--- config.mk ---
export PLATFORM = ihp-sg13g2
export DESIGN_NAME = rv32i_fetch
export DESIGN_NICKNAME = d
export VERILOG_FILES = /design/src/rtl/rv32i_pkg.sv /design/src/rtl/rv32i_fetch_fifo.sv /design/src/rtl/rv32i_fetch.sv
export SDC_FILE = /design/constraint.sdc
export NUM_CORES = 1
export LEC_CHECK = 0
export ABC_CLOCK_PERIOD_IN_PS = 1550
export BUFFER_PORTS_ARGS = -buffer_cell sg13g2_buf_2
export CAP_MARGIN = 40
export CORE_ASPECT_RATIO = 0.8
export CORE_MARGIN = 20
export CORE_UTILIZATION = 57
export CTS_CLUSTER_DIAMETER = 150
export DETAILED_ROUTE_END_ITERATION = 12
export HOLD_SLACK_MARGIN = 0.06
export PLACE_DENSITY = 0.81
export SLEW_MARGIN = 20
export SYNTH_ARGS = -nofsm -noshare
export SYNTH_HDL_FRONTEND = slang
export SYNTH_SLANG_ARGS = --single-unit
--- constraint.sdc ---
create_clock -name clk -period 1.55 [get_ports clk]
set_clock_uncertainty 0.05 [all_clocks]
set_input_delay 0.155 -clock clk [delete_from_list [all_inputs] [get_ports clk]]
set_output_delay 0.155 -clock clk [all_outputs]
set_load 0.01 [all_outputs]
--- src/rtl/rv32i_pkg.sv ---
// Shared RV32I constants, opcode encodings and fetch-stage types.
// FETCH_MISALIGN_CHECK_EN adds the HALT fetch state.
package rv32i_pkg;

  localparam int unsigned XLEN = 32;
  localparam logic [XLEN-1:0] NOP_INSN = 32'h0000_0013;
  localparam logic [XLEN-1:0] RESET_PC_DEFAULT = 32'h0000_0000;

  localparam logic [6:0] OPC_LUI      = 7'b0110111;
  localparam logic [6:0] OPC_AUIPC    = 7'b0010111;
  localparam logic [6:0] OPC_JAL      = 7'b1101111;
  localparam logic [6:0] OPC_JALR     = 7'b1100111;
  localparam logic [6:0] OPC_BRANCH   = 7'b1100011;
  localparam logic [6:0] OPC_LOAD     = 7'b0000011;
  localparam logic [6:0] OPC_STORE    = 7'b0100011;
  localparam logic [6:0] OPC_OP_IMM   = 7'b0010011;
  localparam logic [6:0] OPC_OP       = 7'b0110011;
  localparam logic [6:0] OPC_MISC_MEM = 7'b0001111;
  localparam logic [6:0] OPC_SYSTEM   = 7'b1110011;

`ifdef FETCH_MISALIGN_CHECK_EN
  typedef enum logic [1:0] {StRun, StDrain, StHalt} fetch_state_e;
`else
  typedef enum logic [1:0] {StRun, StDrain} fetch_state_e;
`endif

  function automatic logic [XLEN-1:0] word_align(input logic [XLEN-1:0] addr);
    return {addr[XLEN-1:2], 2'b00};
  endfunction

endpackage

--- src/rtl/rv32i_fetch_fifo.sv ---
// Synchronous FIFO holding {pc, instruction} pairs for the fetch stage.
// Flush empties it in one cycle and wins over a same-cycle push or pop.
module rv32i_fetch_fifo #(
  parameter int unsigned WIDTH = 64,
  parameter int unsigned DEPTH = 2
) (
  input  logic                     clk,
  input  logic                     rst_n,
  input  logic                     i_push,
  input  logic [WIDTH-1:0]         i_data,
  input  logic                     i_pop,
  input  logic                     i_flush,
  output logic [WIDTH-1:0]         o_data,
  output logic                     o_full,
  output logic                     o_empty,
  output logic [$clog2(DEPTH):0]   o_count
);

  localparam int unsigned PtrW = $clog2(DEPTH);

  logic [WIDTH-1:0] r_mem [DEPTH];
  logic [PtrW-1:0]  r_wr_ptr;
  logic [PtrW-1:0]  r_rd_ptr;
  logic [PtrW:0]    r_count;
  logic             w_push;
  logic             w_pop;

  assign w_pop  = i_pop && (r_count != '0);
  // A push into a full FIFO is legal only when the head leaves in the same cycle.
  assign w_push = i_push && ((r_count != (PtrW+1)'(DEPTH)) || w_pop);

  always_ff @(posedge clk) begin
    if (w_push && !i_flush) begin
      r_mem[r_wr_ptr] <= i_data;
    end
  end

  always_ff @(posedge clk or negedge rst_n) begin
    if (!rst_n) begin
      r_wr_ptr <= '0;
      r_rd_ptr <= '0;
      r_count  <= '0;
    end else if (i_flush) begin
      r_wr_ptr <= '0;
      r_rd_ptr <= '0;
      r_count  <= '0;
    end else begin
      if (w_push) r_wr_ptr <= r_wr_ptr + PtrW'(1);
      if (w_pop)  r_rd_ptr <= r_rd_ptr + PtrW'(1);
      r_count <= r_count + (PtrW+1)'(w_push) - (PtrW+1)'(w_pop);
    end
  end

  assign o_data  = r_mem[r_rd_ptr];
  assign o_full  = (r_count == (PtrW+1)'(DEPTH));
  assign o_empty = (r_count == '0);
  assign o_count = r_count;

endmodule

--- src/rtl/rv32i_fetch.sv ---
// RV32I instruction fetch: owns the PC, issues imem requests, buffers responses for the decoder.
// Define FETCH_MISALIGN_CHECK_EN to halt on a misaligned redirect target.
module rv32i_fetch
  import rv32i_pkg::*;
#(
  parameter logic [31:0] RESET_PC   = RESET_PC_DEFAULT,
  parameter int unsigned FIFO_DEPTH = 2
) (
  input  logic        clk,
  input  logic        rst_n,
  output logic        imem_req_valid,
  input  logic        imem_req_ready,
  output logic [31:0] imem_req_addr,
  input  logic        imem_resp_valid,
  input  logic [31:0] imem_resp_data,
  input  logic        redirect_valid,
  input  logic [31:0] redirect_pc,
  output logic        inst_valid,
  input  logic        inst_ready,
  output logic [31:0] instruction,
  output logic [31:0] inst_pc,
  output logic        fetch_misaligned
);

  localparam int unsigned CntW = $clog2(FIFO_DEPTH) + 1;

  fetch_state_e    r_state;
  logic [31:0]     r_fetch_pc;
  logic [31:0]     r_resp_pc;
  logic [CntW-1:0] r_outstanding;
  logic [CntW-1:0] r_drop_cnt;
  logic            r_req_en;

  logic [2*XLEN-1:0] w_fifo_data;
  logic [CntW-1:0]   w_fifo_count;
  logic              w_fifo_empty;
  logic              w_unused_fifo_full;
  logic              w_halted;
  logic              w_misaligned_redirect;
  logic              w_redirect;
  logic              w_pop;
  logic              w_accept;
  logic              w_drop_resp;
  logic              w_push;
  logic              w_credit;
  logic [CntW:0]     w_occupancy;
  logic [CntW-1:0]   w_inflight;

`ifdef FETCH_MISALIGN_CHECK_EN
  logic r_misaligned;
  assign w_halted              = (r_state == StHalt);
  assign w_misaligned_redirect = redirect_valid && (redirect_pc[1:0] != 2'b00);
  assign fetch_misaligned      = r_misaligned;
`else
  logic w_unused_redirect_lsb;
  assign w_unused_redirect_lsb = ^redirect_pc[1:0];
  assign w_halted              = 1'b0;
  assign w_misaligned_redirect = 1'b0;
  assign fetch_misaligned      = 1'b0;
`endif

  assign w_redirect  = redirect_valid && !w_halted;
  assign w_pop       = !w_fifo_empty && inst_ready && !w_redirect;
  // Slots are reserved at request time; a same-cycle pop frees one for full throughput.
  assign w_occupancy = {1'b0, r_outstanding} + {1'b0, w_fifo_count};
  assign w_credit    = (w_occupancy - (CntW+1)'(w_pop)) < (CntW+1)'(FIFO_DEPTH);

  assign imem_req_valid = r_req_en && !w_redirect && !w_halted && w_credit;
  assign imem_req_addr  = r_fetch_pc;
  assign w_accept       = imem_req_valid && imem_req_ready;
  assign w_drop_resp    = (r_drop_cnt != '0) || w_halted;
  assign w_push         = imem_resp_valid && !w_drop_resp && !w_redirect;
  assign w_inflight     = r_outstanding - CntW'(imem_resp_valid);

  always_ff @(posedge clk or negedge rst_n) begin
    if (!rst_n) begin
      r_state       <= StRun;
      r_fetch_pc    <= RESET_PC;
      r_resp_pc     <= RESET_PC;
      r_outstanding <= '0;
      r_drop_cnt    <= '0;
      r_req_en      <= 1'b0;
`ifdef FETCH_MISALIGN_CHECK_EN
      r_misaligned  <= 1'b0;
`endif
    end else begin
      r_req_en <= 1'b1;
      if (w_redirect) begin
        // Everything still in flight belongs to the old path and is dropped on return.
        r_fetch_pc    <= word_align(redirect_pc);
        r_resp_pc     <= word_align(redirect_pc);
        r_outstanding <= w_inflight;
        r_drop_cnt    <= w_inflight;
        r_state       <= (w_inflight != '0) ? StDrain : StRun;
`ifdef FETCH_MISALIGN_CHECK_EN
        if (w_misaligned_redirect) begin
          r_state      <= StHalt;
          r_misaligned <= 1'b1;
        end
`endif
      end else begin
        if (w_accept) r_fetch_pc <= r_fetch_pc + 32'd4;
        r_outstanding <= w_inflight + CntW'(w_accept);
        if (imem_resp_valid) begin
          if (r_drop_cnt != '0) begin
            r_drop_cnt <= r_drop_cnt - CntW'(1);
          end else if (!w_halted) begin
            r_resp_pc <= r_resp_pc + 32'd4;
          end
        end
        if ((r_state == StDrain) && imem_resp_valid && (r_drop_cnt == CntW'(1))) begin
          r_state <= StRun;
        end
      end
    end
  end

  rv32i_fetch_fifo #(
    .WIDTH (2 * XLEN),
    .DEPTH (FIFO_DEPTH)
  ) u_fifo (
    .clk     (clk),
    .rst_n   (rst_n),
    .i_push  (w_push),
    .i_data  ({r_resp_pc, imem_resp_data}),
    .i_pop   (w_pop),
    .i_flush (w_redirect),
    .o_data  (w_fifo_data),
    .o_full  (w_unused_fifo_full),
    .o_empty (w_fifo_empty),
    .o_count (w_fifo_count)
  );

  assign inst_valid  = !w_fifo_empty;
  assign instruction = w_fifo_empty ? NOP_INSN : w_fifo_data[XLEN-1:0];
  assign inst_pc     = w_fifo_empty ? RESET_PC : w_fifo_data[2*XLEN-1:XLEN];

endmodule

Word level (Yosys, flattened, before mapping)
Memories as Yosys holds them, arrays and structs flattened. Index checks and enable logic that the tools add are counted.

Add/subtract/negate cells: 11. Reductions and logical operators: 24. Magnitude comparators: 1. Multiplexer cells: 18. Eq/ne operators: 2.

Operators by type and width (number): 32-bit two-way mux (7); 32-bit by 3-bit adder with 32-bit output (second input constant) (2); 2-bit nonzero test (7); 1-bit logical AND (10); 2-bit two-way mux (5); 1-bit two-way mux (6); 2-bit by 1-bit adder with 2-bit output (2); 2-bit != test (second input constant) (2); 2-bit AND reduction (2); 2-bit by 1-bit subtractor with 2-bit output (2); 2-bit by 2-bit adder with 3-bit output (1); 1-bit zero test (3); 3-bit by 2-bit less-than comparator with 1-bit output (second input constant) (1); 3-bit by 1-bit subtractor with 3-bit output (1); 1-bit adder (second input constant) (2); 2-bit zero test (1); 2-bit by 1-bit subtractor with 2-bit output (second input constant) (1); 1-bit logical OR (1).

Memories: 1. Bits in registers: 73. Memory bits (writable): 128. Bits of input ports: 70.

Memories: u_fifo.r_mem (words 2, bits a word 64, read ports 1, clocked after memory_dff 0, wr ports 1, line rv32i_fetch_fifo.sv:21) `logic [WIDTH-1:0] r_mem [DEPTH];`.

Longest topological paths before layout
Gate-level depths: netlist of the first run.

Word-level depth: 10. Mapped depth: 9. Depth with buffers taken out: 6.

By module
A second synthesis of the first run with hierarchy kept.

Cells, all modules: 862. Area total of the unflattened synthesis: 18427.0 um^2.

Modules (own cells, without submodules): rv32i_fetch_fifo (cells each 373, area each 10714.0 um^2, times used 1, sequential area each 6466.5 um^2); rv32i_fetch (cells each 489, area each 7713.0 um^2, times used 1, sequential area each 3184.3 um^2).

Least setup slack after synthesis of the first run
OpenSTA, ideal clock, no wires.

Path kind: register to register. Start: reg r_fetch_pc[2], in the netlist imem_req_addr[2]. End: reg r_fetch_pc[20], in the netlist imem_req_addr[20]. Setup slack: 0.156 ns. Required time: 1.378 ns. Data arrival time: 1.222 ns. Period minus slack after synthesis: 1.394 ns. Cell stages (with the launch flop): 9. Path buffers: 2. Cell sequence: dfrbpq_1 buf_8 and4_1 buf_8 nand4_1 nor4_2 nand3_1 xnor2_1 mux2_1.

Cells in the longest elaborated chain, start to end: 3.

Ends and longest elaborated chain: start: declaration (line rv32i_fetch.sv:28) `logic [31:0] r_fetch_pc;`; start signal: assignment (line rv32i_fetch.sv:90) `r_fetch_pc <= word_align(redirect_pc);`; start signal: assignment (line rv32i_fetch.sv:102) `if (w_accept) r_fetch_pc <= r_fetch_pc + 32'd4;`; 32-bit by 3-bit adder with 32-bit output (line rv32i_fetch.sv:102); 32-bit two-way mux (line rv32i_fetch.sv:102); 32-bit two-way mux (line rv32i_fetch.sv:88) `if (w_redirect) begin`.

No other way between the ends. The select of a mux whose other input is x is not followed. A chain may end at the register's enable or synchronous reset.

Worst setup path after layout of the first run
Start: in redirect_valid. End: reg r_fetch_pc[27], in the netlist imem_req_addr[27].

Cells in the longest elaborated chain, start to end: 7. Elaborated cells on any way between the ends: 9. Classes of those cells: add/sub (1); order compare (1); mux (1); reduce/logical (6).

Ends and longest elaborated chain: start: declaration (line rv32i_fetch.sv:16) `input logic redirect_valid,`; 1-bit zero test (line rv32i_fetch.sv:63, rv32i_fetch.sv:68); 1-bit logical AND (line rv32i_fetch.sv:63) `assign w_pop = !w_fifo_empty && inst_ready && !w_redirect;`; 3-bit by 1-bit subtractor with 3-bit output (line rv32i_fetch.sv:66) `assign w_credit = (w_occupancy - (CntW+1)'(w_pop)) < (CntW+1)'(FIFO_DEPTH);`; 3-bit by 2-bit less-than comparator with 1-bit output (line rv32i_fetch.sv:66); 1-bit logical AND (line rv32i_fetch.sv:68) `assign imem_req_valid = r_req_en && !w_redirect && !w_halted && w_credit;`; 1-bit logical AND (line rv32i_fetch.sv:70) `assign w_accept = imem_req_valid && imem_req_ready;`; 2-bit nonzero test (no line).

Parallel ways exist; a longest one is shown, timed or not.

==> results of run 1 <==
## metal layers
layer   global-route usage (%)  vias to the layer above  share of wire [%]
Metal2                    25.0                     3503                 52
Metal5                       0                        -              0.089
Metal3                    17.5                      157                 46
Metal4                 0.00937                        2                1.8
Metal1                       -                     4092                  -
## worst register-to-register path, stage delays in order, from the launching register on
cell      delay [ns]
dfrbpq_1        0.23
and4_1          0.23
and4_1          0.17
nand4_1         0.26
nor2_2          0.24
nand3_1         0.13
a21oi_1         0.08
## state kept, by name (all words and copies together), names as in the netlist
signal           cells
r_resp_pc           30
u_fifo.o_count       2
u_fifo.r_rd_ptr      1
u_fifo.r_mem       124
r_req_en             1
u_fifo.r_wr_ptr      1
r_outstanding        2
imem_req_addr       30
r_drop_cnt           2
## power groups by stage
stage | clock (mW) | combinational [mW] | sequential [mW]
CTS | 4.59 | 2.69 | 9.58
global placement | 0 | 2.45 | 9.56
floorplan | 0 | 1.83 | 9.40
finish | 4.56 | 2.73 | 9.59
detailed placement | 0 | 2.54 | 9.62
global route | 4.79 | 3.00 | 9.72
## layout by cell type (no fill, tap or decap), types with 6 or more instances in the layout
cell and instances:
xor2_1 26, nand4_1 12, buf_2 202, buf_16 16, nor4_1 7, and4_1 11, a21oi_1 86, nor2b_1 6
inv_1 23, nand2_1 109, nand3_1 29, nor3_1 7, a22oi_1 14, nor2_2 6, nand2b_1 64, mux2_1 132
tiehi 125, dfrbpq_1 189, xnor2_1 21, and2_1 7, o21ai_1 39, nor2_1 28, buf_8 34, dlygate4sd3_1 64
buf_1 91
## logic make-up (layout without fill, tap and decap cells)
logic type / after synthesis / after routing / share of synthesized area, %
buffers and inverters: 102 / 434 / 5.16
XOR/XNOR: 47 / 47 / 3.91
flip-flops: 193 / 193 / 54.1
other: 2 / 130 / 0.0831
multiplexers: 132 / 132 / 13.7
AO/OA/AOI/OAI: 144 / 144 / 7.70
AND/OR/NAND/NOR: 303 / 303 / 15.3
## final cells by class
type | count | area, sq um
sequential | 193 | 9460
multi-input combinational | 626 | 7140
fill | 1140 | 6740
timing repair buffer | 362 | 3620
clock buffer | 49 | 1500
tie | 130 | 943
inverter | 22 | 120
clock inverter | 1 | 5.44
## worst max-delay path by stage
stage                     slack [ns]  cells past startpoint                            end                          from
final                           0.05                      9  imem_req_addr[27]$_DFFE_PN0P_                redirect_valid
after global routing           -0.06                      6  imem_req_addr[27]$_DFFE_PN0P_  imem_req_addr[8]$_DFFE_PN0P_
after CTS                      0.004                      5                instruction[24]   u_fifo.o_count[0]$_DFF_PN0_
after detailed placement        0.05                      9   imem_req_addr[2]$_DFFE_PN0P_                redirect_valid
after global placement          0.10                      8      r_resp_pc[28]$_DFFE_PN0P_      r_resp_pc[7]$_DFFE_PN0P_
after floorplan                 0.16                      8  imem_req_addr[20]$_DFFE_PN0P_  imem_req_addr[2]$_DFFE_PN0P_
## what timing repair did
item,in CTS,in global routing
pin swaps,0,6
endpoints found under the setup margin,51,77
gates resized for setup,7,26
hold endpoints to repair,130,0
hold buffers,64,0
setup buffers,0,9
## through the flow
step / setup slack [ns] / setup TNS (ns) / util, %
6_report: 0.0459 / 0 / 77.2
5_1_grt: -0.0634 / -0.149 / 77.2
4_1_cts: 0.00359 / 0 / 76.6
3_5_place_dp: 0.0485 / 0 / 67.9
3_3_place_gp: 0.104 / 0 / 67.9
2_1_floorplan: 0.156 / 0 / -
==> impl_metrics.toml, run 1 <==
[timing]
max_freq_ghz = 0.665
finalSetupViolCount = 0
hold_viol_final = 0
whs_ns = 0.102
drv_fanout = 1
rsz0062_at_grt = "yes"
maxSlewViolCount = 0
slew_headroom_pct = 89.0
min_period_over_period_pct = 97.0
worst_pin_slew_ns = 0.275
fin_crit_ns = 1.50

[critical_path]
path_buf_inv = 3
critPathTopFamily = "simple AND/OR/NAND/NOR gates"
slowest_stage = "dlygate4sd3_1"
startpoint_type = "primary input"
r2r-start = "imem_req_addr[8]$_DFFE_PN0P_"
worstPathArrival_ns = 1.70
cp_slowest_stage_delay_ns = 0.37
rrSetupSlack_ns = 0.05
reg2reg_to = "imem_req_addr[27]$_DFFE_PN0P_"
critPathKind = "in2reg"
required_ns = 1.75
cp-end-kind = "flop"
reg2reg_depth = 6
crit_fanout = 8
crit_chain = "dlygate4sd3_1 -> buf_2 -> nor2b_1 -> o21ai_1 -> or3_2 -> buf_1 -> nor2_2 -> nand3_1 -> a21oi_1"

[routing]
wl_per_cell_um = 27.0
route.metal4.wl_um = 686
drt_iter0_drc = 393
wl_metal2_um = 19500
vias = 7754
via_per_inst = 5.61
route.metal3.wl_um = 17100
first_pass_iters = 5
drc_errors = 0
finalWirelength_um = 37300
ant_nets = 0

[yosys]
synth_top_flop_cell = "dfrbpq_1"
synthTopCellsByArea = "dfrbpq_1, mux2_1, a21oi_1"
synthTopCellsByCount = "dfrbpq_1, mux2_1, nand2_1"
synth.top_cell.area_share_pct = 54.1
synth_warnings = 1
synth-seq-area-share_pct = 54.1
netlist_area_sq_mm = 0.0175
synth_area_per_cell_sq_um = 18.9
synth_most_common_cell = "dfrbpq_1"
synthCells = 923
synth_top_cell_by_area = "dfrbpq_1"
synth_cell_types = 35
synth-seq-cells = 193

[cts]
numClockSinks = 193
htreeDepth = 5
cts_tree = "built"
cts_buffers = 49
cts_buffer_depth = 3
clk_latency_ns = 0.37
clk_pin_slew_ns = 0.03
cts_root_buffer = "buf_8"

[placement]
gp_congestion = 0.555
place_area_sq_mm = 0.0201
place_inst = 1260
dp_hpwl_um = 27700
port_buffers = 161

[finish]
design_area_sq_mm = 0.0228
diodes = 0
drive_gt1_share_pct = 20.1
num-nets-final = 1454
final_cells = 1383
area_growth_pct = 30.6

[power_and_ir_drop]
p_int_mw = 13.5
p_leak_nw = 613
powerDensity_mw_per_mm2 = 740
p_total_mw = 16.9
p_sw_share_pct = 19.8
power.switching_mw = 3.34
p_comb_share_pct = 16.2
p_seq_share_pct = 56.8
clkPwrFrac_pct = 27.0
ir_worst_vdd_v = 0.0157

[grt]
grt_pass1_wl_um = 56400
grt_max_degree = 17
track_usage_pct = 10.4
overflow = 0
antenna_found_initial = 0
grt_pass1_vias = 8193

[die]
start_util_pct = 59.1
ios = 169
fp.coreArea_sq_mm = 0.0295
dieHeight_um = 197
well_tap_count = 0
die_x_um = 236
rows = 40
dieArea_sq_mm = 0.0463

[hold_path]
hp-class = "in2reg"
min_to = "r_drop_cnt[1]$_DFFE_PN0P_"
min_from = "imem_resp_valid"
whs_path_depth = 3

[outcome]
status = "complete, but fails checks"
failed_checks = "fanout limit"

[run]
max_cap_viol_count = 0
(Power assumes the default switching activity.)
==> run 2, diff against run 1 <==
==> constraint.sdc (replaced) <==
create_clock -name clk -period 1.55 [get_ports clk]
set_clock_uncertainty 0.05 [all_clocks]
set_input_delay 0.155 -clock clk [delete_from_list [all_inputs] [get_ports clk]]
set_output_delay 0.155 -clock clk [all_outputs]
set_load 0.02 [all_outputs]
==> run 2 against run 1 <==
The run still ends with fanout limit unresolved. Global-route usage is 0.18 points higher. Sequential cell count unchanged. Worst hold slack improved by 0.023 ns. Sequential share of layout area is 0.14 points lower. Fmax rose by 0.69%. Die area is the same. Via count up 1.5%. Non-clock buffer count rose by 3. Worst setup slack improved by 0.010 ns. Power up 0.92%. Largest cell class unchanged. Highest routed layer unchanged.
==> impl_metrics.toml, run 2 (synthesis results as in run 1) <==
[timing]
hold_viol_final = 0
maxSlewViolCount = 0
fin_crit_ns = 1.49
slew_headroom_pct = 89.5
finalSetupViolCount = 0
worst_pin_slew_ns = 0.263
max_freq_ghz = 0.669
min_period_over_period_pct = 96.4
drv_fanout = 1

[critical_path]
crit_fanout = 8
required_ns = 1.75
worstPathArrival_ns = 1.69
critPathKind = "in2reg"
cp-end-kind = "flop"
startpoint_type = "primary input"

[grt]
overflow = 0
grt_pass1_wl_um = 56900
grt_pass1_vias = 8165
track_usage_pct = 10.6
grt_max_degree = 17
antenna_found_initial = 0

[die]
rows = 40
die_x_um = 236
well_tap_count = 0
dieArea_sq_mm = 0.0463
start_util_pct = 59.1
ios = 169
dieHeight_um = 197
fp.coreArea_sq_mm = 0.0295

[cts]
numClockSinks = 193
clk_latency_ns = 0.39
cts_buffer_depth = 3
clk_pin_slew_ns = 0.03
cts_root_buffer = "buf_8"
cts_buffers = 49
cts_tree = "built"
htreeDepth = 5

[routing]
drt_iter0_drc = 434
first_pass_iters = 5
finalWirelength_um = 37700
wl_per_cell_um = 27.2
drc_errors = 0
vias = 7874
ant_nets = 0
via_per_inst = 5.68

[hold_path]
hp-class = "in2reg"

[power_and_ir_drop]
ir_worst_vdd_v = 0.0152
p_leak_nw = 601
powerDensity_mw_per_mm2 = 745

[finish]
num-nets-final = 1457
final_cell_mix = "buf_2, dfrbpq_1, mux2_1, tiehi, nand2_1"
final_cells = 1386
regArea_sq_mm = 0.00946
largest_register_ffs = 124
final_common_cell = "buf_2"
fillerInstances = 1154
diodes = 0
area_growth_pct = 31.0
multi_input_area_sq_mm = 0.00713
top_register = "u_fifo.r_mem"
utilization_pct = 77.4
drive_gt1_share_pct = 19.6

[outcome]
failed_checks = "fanout limit"
status = "complete, but fails checks"

[placement]
gp_congestion = 0.554
port_buffers = 161
place_inst = 1261
dp_hpwl_um = 27200

[run]
max_cap_viol_count = 0
## run 2: cell types whose count changed in the layout (fill, tap and decap cells not counted), sizes merged
| cell | previous run | this run |
|---|---|---|
| buf | 347 | 349 |
| dlygate4sd3 | 64 | 65 |
## run 2: per-layer routing
layer,vias to the layer above,routed length (um),GRT usage (%)
Metal1,4101,-,-
Metal2,3595,19700,25.9
Metal3,176,17200,17.4
Metal4,2,846,0.0281
Metal5,-,6,0
## run 2: repair_timing
item	CTS	global route
hold buffers	64	1
setup endpoints to repair	48	86
pin swaps	0	7
hold endpoints to repair	128	2
resized for setup	6	28
setup buffers	0	10
## run 2: worst max-delay path: stages
cell and delay [ns]:
dlygate4sd3_1 0.38, buf_2 0.11, nor2_1 0.10, nand3_1 0.16, or3_2 0.28, nor4_1 0.25
xnor2_1 0.14, a21oi_1 0.10
## run 2: worst paths after layout
path / start / end / slack, ns / cells past startpoint
min in group asynchronous: rst_n / imem_req_addr[17]$_DFFE_PN0P_ / 0.31 / 2
max in group asynchronous: rst_n / r_resp_pc[27]$_DFFE_PN0P_ / 0.62 / 4
max reg2reg: r_outstanding[1]$_DFF_PN0_ / imem_req_addr[16]$_DFFE_PN0P_ / 0.08 / 6
min reg2reg: u_fifo.r_mem[1][55]$_DFFE_PP_ / u_fifo.r_mem[1][55]$_DFFE_PP_ / 0.27 / 1
min: inst_ready / u_fifo.r_rd_ptr$_DFFE_PN0P_ / 0.13 / 5
max: redirect_valid / imem_req_addr[16]$_DFFE_PN0P_ / 0.06 / 8
## run 2: metrics by stage
stage	instance area, sq um	hold WS (ns)	setup WS (ns)	setup TNS, ns	power (mW)
global placement	20100	0.250	0.0954	0	12.1
CTS	22600	0.0855	0.00219	0	17.0
finish	22900	0.126	0.0562	0	17.0
detailed placement	20100	0.260	0.0391	0	12.3
floorplan	18400	0.202	0.111	0	11.4
global route	22900	0.124	-0.000268	-0.000268	17.7
## run 2: final cells by class
cell class	instances	area share [%]
flip-flops and latches	193	41.4
multi-input cells	626	31.2
repair buffers	365	16.2
clock buffers	49	6.58
tie cells	130	4.13
inverters	22	0.524
clock inverters	1	0.0238
## run 2: power by group
group | switching (mW) | internal (mW)
Sequential | 0.642 | 8.94
Clock | 1.51 | 3.07
Combinational | 1.34 | 1.54
Total | 3.49 | 13.5
==> run 3, diff against run 2 <==
--- a/config.mk
+++ b/config.mk
@@ -14,6 +14,7 @@
 export CTS_CLUSTER_DIAMETER = 150
 export DETAILED_ROUTE_END_ITERATION = 12
 export HOLD_SLACK_MARGIN = 0.06
+export MAX_ROUTING_LAYER = Metal4
 export PLACE_DENSITY = 0.81
 export SLEW_MARGIN = 20
 export SYNTH_ARGS = -nofsm -noshare
==> run 3 against run 2 <==
The flow still finishes with violations (fanout limit). Sequential cell count is the same. Largest cell class unchanged. Fmax shrank 1.9%. Utilization shrank 0.19 points. Sequential share of layout area grew 0.10 points. Final cell count is the same. First-iteration DRC count grew 9.0%. Critical path depth shrank 1. Clock power is essentially flat.
==> impl_metrics.toml, run 3 (synthesis results as in run 1) <==
[outcome]
status = "complete, but fails checks"
failed_checks = "fanout limit"

[power_and_ir_drop]
p_seq_share_pct = 56.2
clkPwrFrac_pct = 26.9
p_leak_nw = 604
ir_worst_vdd_v = 0.0152
p_comb_share_pct = 16.9
powerDensity_mw_per_mm2 = 746
p_int_mw = 13.5
power.switching_mw = 3.48
p_sw_share_pct = 20.4

[critical_path]
slowest_stage = "and4_1"
worstPathArrival_ns = 1.73
crit_end = "imem_req_addr[20]$_DFFE_PN0P_"
crit_chain = "and4_1 -> nand4_1 -> nor4_2 -> buf_8 -> nand3_1 -> xnor2_1 -> mux2_1"
critPathKind = "reg2reg"
startpoint_type = "flop"
crit_fanout = 7
cp_slowest_stage_delay_ns = 0.25
cp-end-kind = "flop"
r2r-start = "imem_req_addr[8]$_DFFE_PN0P_"
cp-startpoint = "imem_req_addr[8]$_DFFE_PN0P_"
reg2reg_to = "imem_req_addr[20]$_DFFE_PN0P_"
rrSetupSlack_ns = 0.03
reg2reg_depth = 7
required_ns = 1.75

[die]
well_tap_count = 0
start_util_pct = 59.1
die_x_um = 236
fp.coreArea_sq_mm = 0.0295
ios = 169
dieArea_sq_mm = 0.0463
dieHeight_um = 197
rows = 40

[grt]
overflow = 0
track_usage_pct = 14.7
grt_max_degree = 17
antenna_found_initial = 0
grt_pass1_wl_um = 57100
grt_pass1_vias = 8200

[timing]
drv_fanout = 1
maxSlewViolCount = 0
min_period_over_period_pct = 98.2
worst_pin_slew_ns = 0.248
finalSetupViolCount = 0
hold_viol_final = 0
max_freq_ghz = 0.657
slew_headroom_pct = 90.1
fin_crit_ns = 1.52

[finish]
area_growth_pct = 30.7
final_cells = 1386
design_area_sq_mm = 0.0228
fillerInstances = 1154
drive_gt1_share_pct = 19.0
diodes = 0
largest_register_ffs = 124
num-nets-final = 1457
final_cell_mix = "dfrbpq_1, buf_2, mux2_1, tiehi, nand2_1"
top_register = "u_fifo.r_mem"

[routing]
finalWirelength_um = 37600
first_pass_iters = 5
drc_errors = 0
drt_iter0_drc = 473
vias = 7850
via_per_inst = 5.66
wl_per_cell_um = 27.2
ant_nets = 0

[placement]
place_inst = 1261
gp_congestion = 0.691
port_buffers = 161
dp_hpwl_um = 27200
place_area_sq_mm = 0.0201

[cts]
htreeDepth = 5
cts_buffer_depth = 3
cts_buffers = 49
clk_pin_slew_ns = 0.03
cts_tree = "built"
numClockSinks = 193
clk_latency_ns = 0.37
cts_root_buffer = "buf_8"

[run]
max_cap_viol_count = 0

[hold_path]
hp-class = "in2reg"
[run 3: cell types whose count changed in the layout (fill, tap and decap cells not counted), sizes merged]
cell,delta
dlygate4sd3,-1
buf,+1
[run 3: worst max-delay path, delay by kind of cell, from the launching register on]
| kind | cells | cell delay (ns) |
|---|---|---|
| mux | 1 | 0.13 |
| buf+inv | 1 | 0.13 |
| simple gates | 4 | 0.75 |
| flops | 1 | 0.23 |
| xor+xnor | 1 | 0.13 |
[run 3: final cells by class]
class / count / area, sq um / share of cell area (%)
Clock inverter: 1 / 5.44 / 0.0239
Sequential cell: 193 / 9460 / 41.5
Inverter: 22 / 120 / 0.525
Clock buffer: 49 / 1500 / 6.59
Timing Repair Buffer: 365 / 3650 / 16.0
Multi-Input combinational cell: 626 / 7130 / 31.2
Tie cell: 130 / 943 / 4.14
[run 3: worst min path at each step]
stage                                         end                          start  cells past startpoint  slack, ns
floorplan           imem_req_addr[10]$_DFFE_PN0P_                          rst_n                      0       0.20
global placement       r_outstanding[1]$_DFF_PN0_     r_outstanding[1]$_DFF_PN0_                      1       0.25
detailed placement  u_fifo.r_mem[1][44]$_DFFE_PP_  u_fifo.r_mem[1][44]$_DFFE_PP_                      1       0.26
CTS                     r_drop_cnt[1]$_DFFE_PN0P_                imem_resp_valid                      3       0.09
global route            r_drop_cnt[1]$_DFFE_PN0P_                imem_resp_valid                      3       0.10
finish                  r_drop_cnt[1]$_DFFE_PN0P_                imem_resp_valid                      3       0.10
[run 3: metal layers]
layer   wire length, um  share of wire, %  GRT usage, %
Metal2            19600                52          25.8
Metal4              925               2.5        0.0281
Metal5                0                 0             -
Metal3            17100                45          17.5
[run 3: power groups by stage]
stage | logic [mW] | clock network (mW) | registers [mW]
floorplan | 1.93 | 0 | 9.43
global placement | 2.60 | 0 | 9.54
detailed placement | 2.67 | 0 | 9.61
CTS | 2.82 | 4.59 | 9.56
global route | 3.15 | 4.80 | 9.70
finish | 2.88 | 4.57 | 9.57
[run 3: per-stage QoR]
stage	hold WS, ns	util, %	setup TNS (ns)	power [mW]	worst slack (ns)
3_5_place_dp	0.260	68.0	0	12.3	0.0391
3_3_place_gp	0.250	68.0	0	12.1	0.0954
2_1_floorplan	0.202	-	0	11.4	0.111
5_1_grt	0.100	77.2	-0.0412	17.6	-0.0165
6_report	0.103	77.2	0	17.0	0.0272
4_1_cts	0.0855	76.7	0	17.0	0.00219
[run 3: repair_timing]
item	CTS	global route
gates resized for setup	6	22
setup endpoints to repair	48	69
pin swaps	0	3
hold endpoints to repair	128	0
setup buffers	0	11
hold buffers	64	0
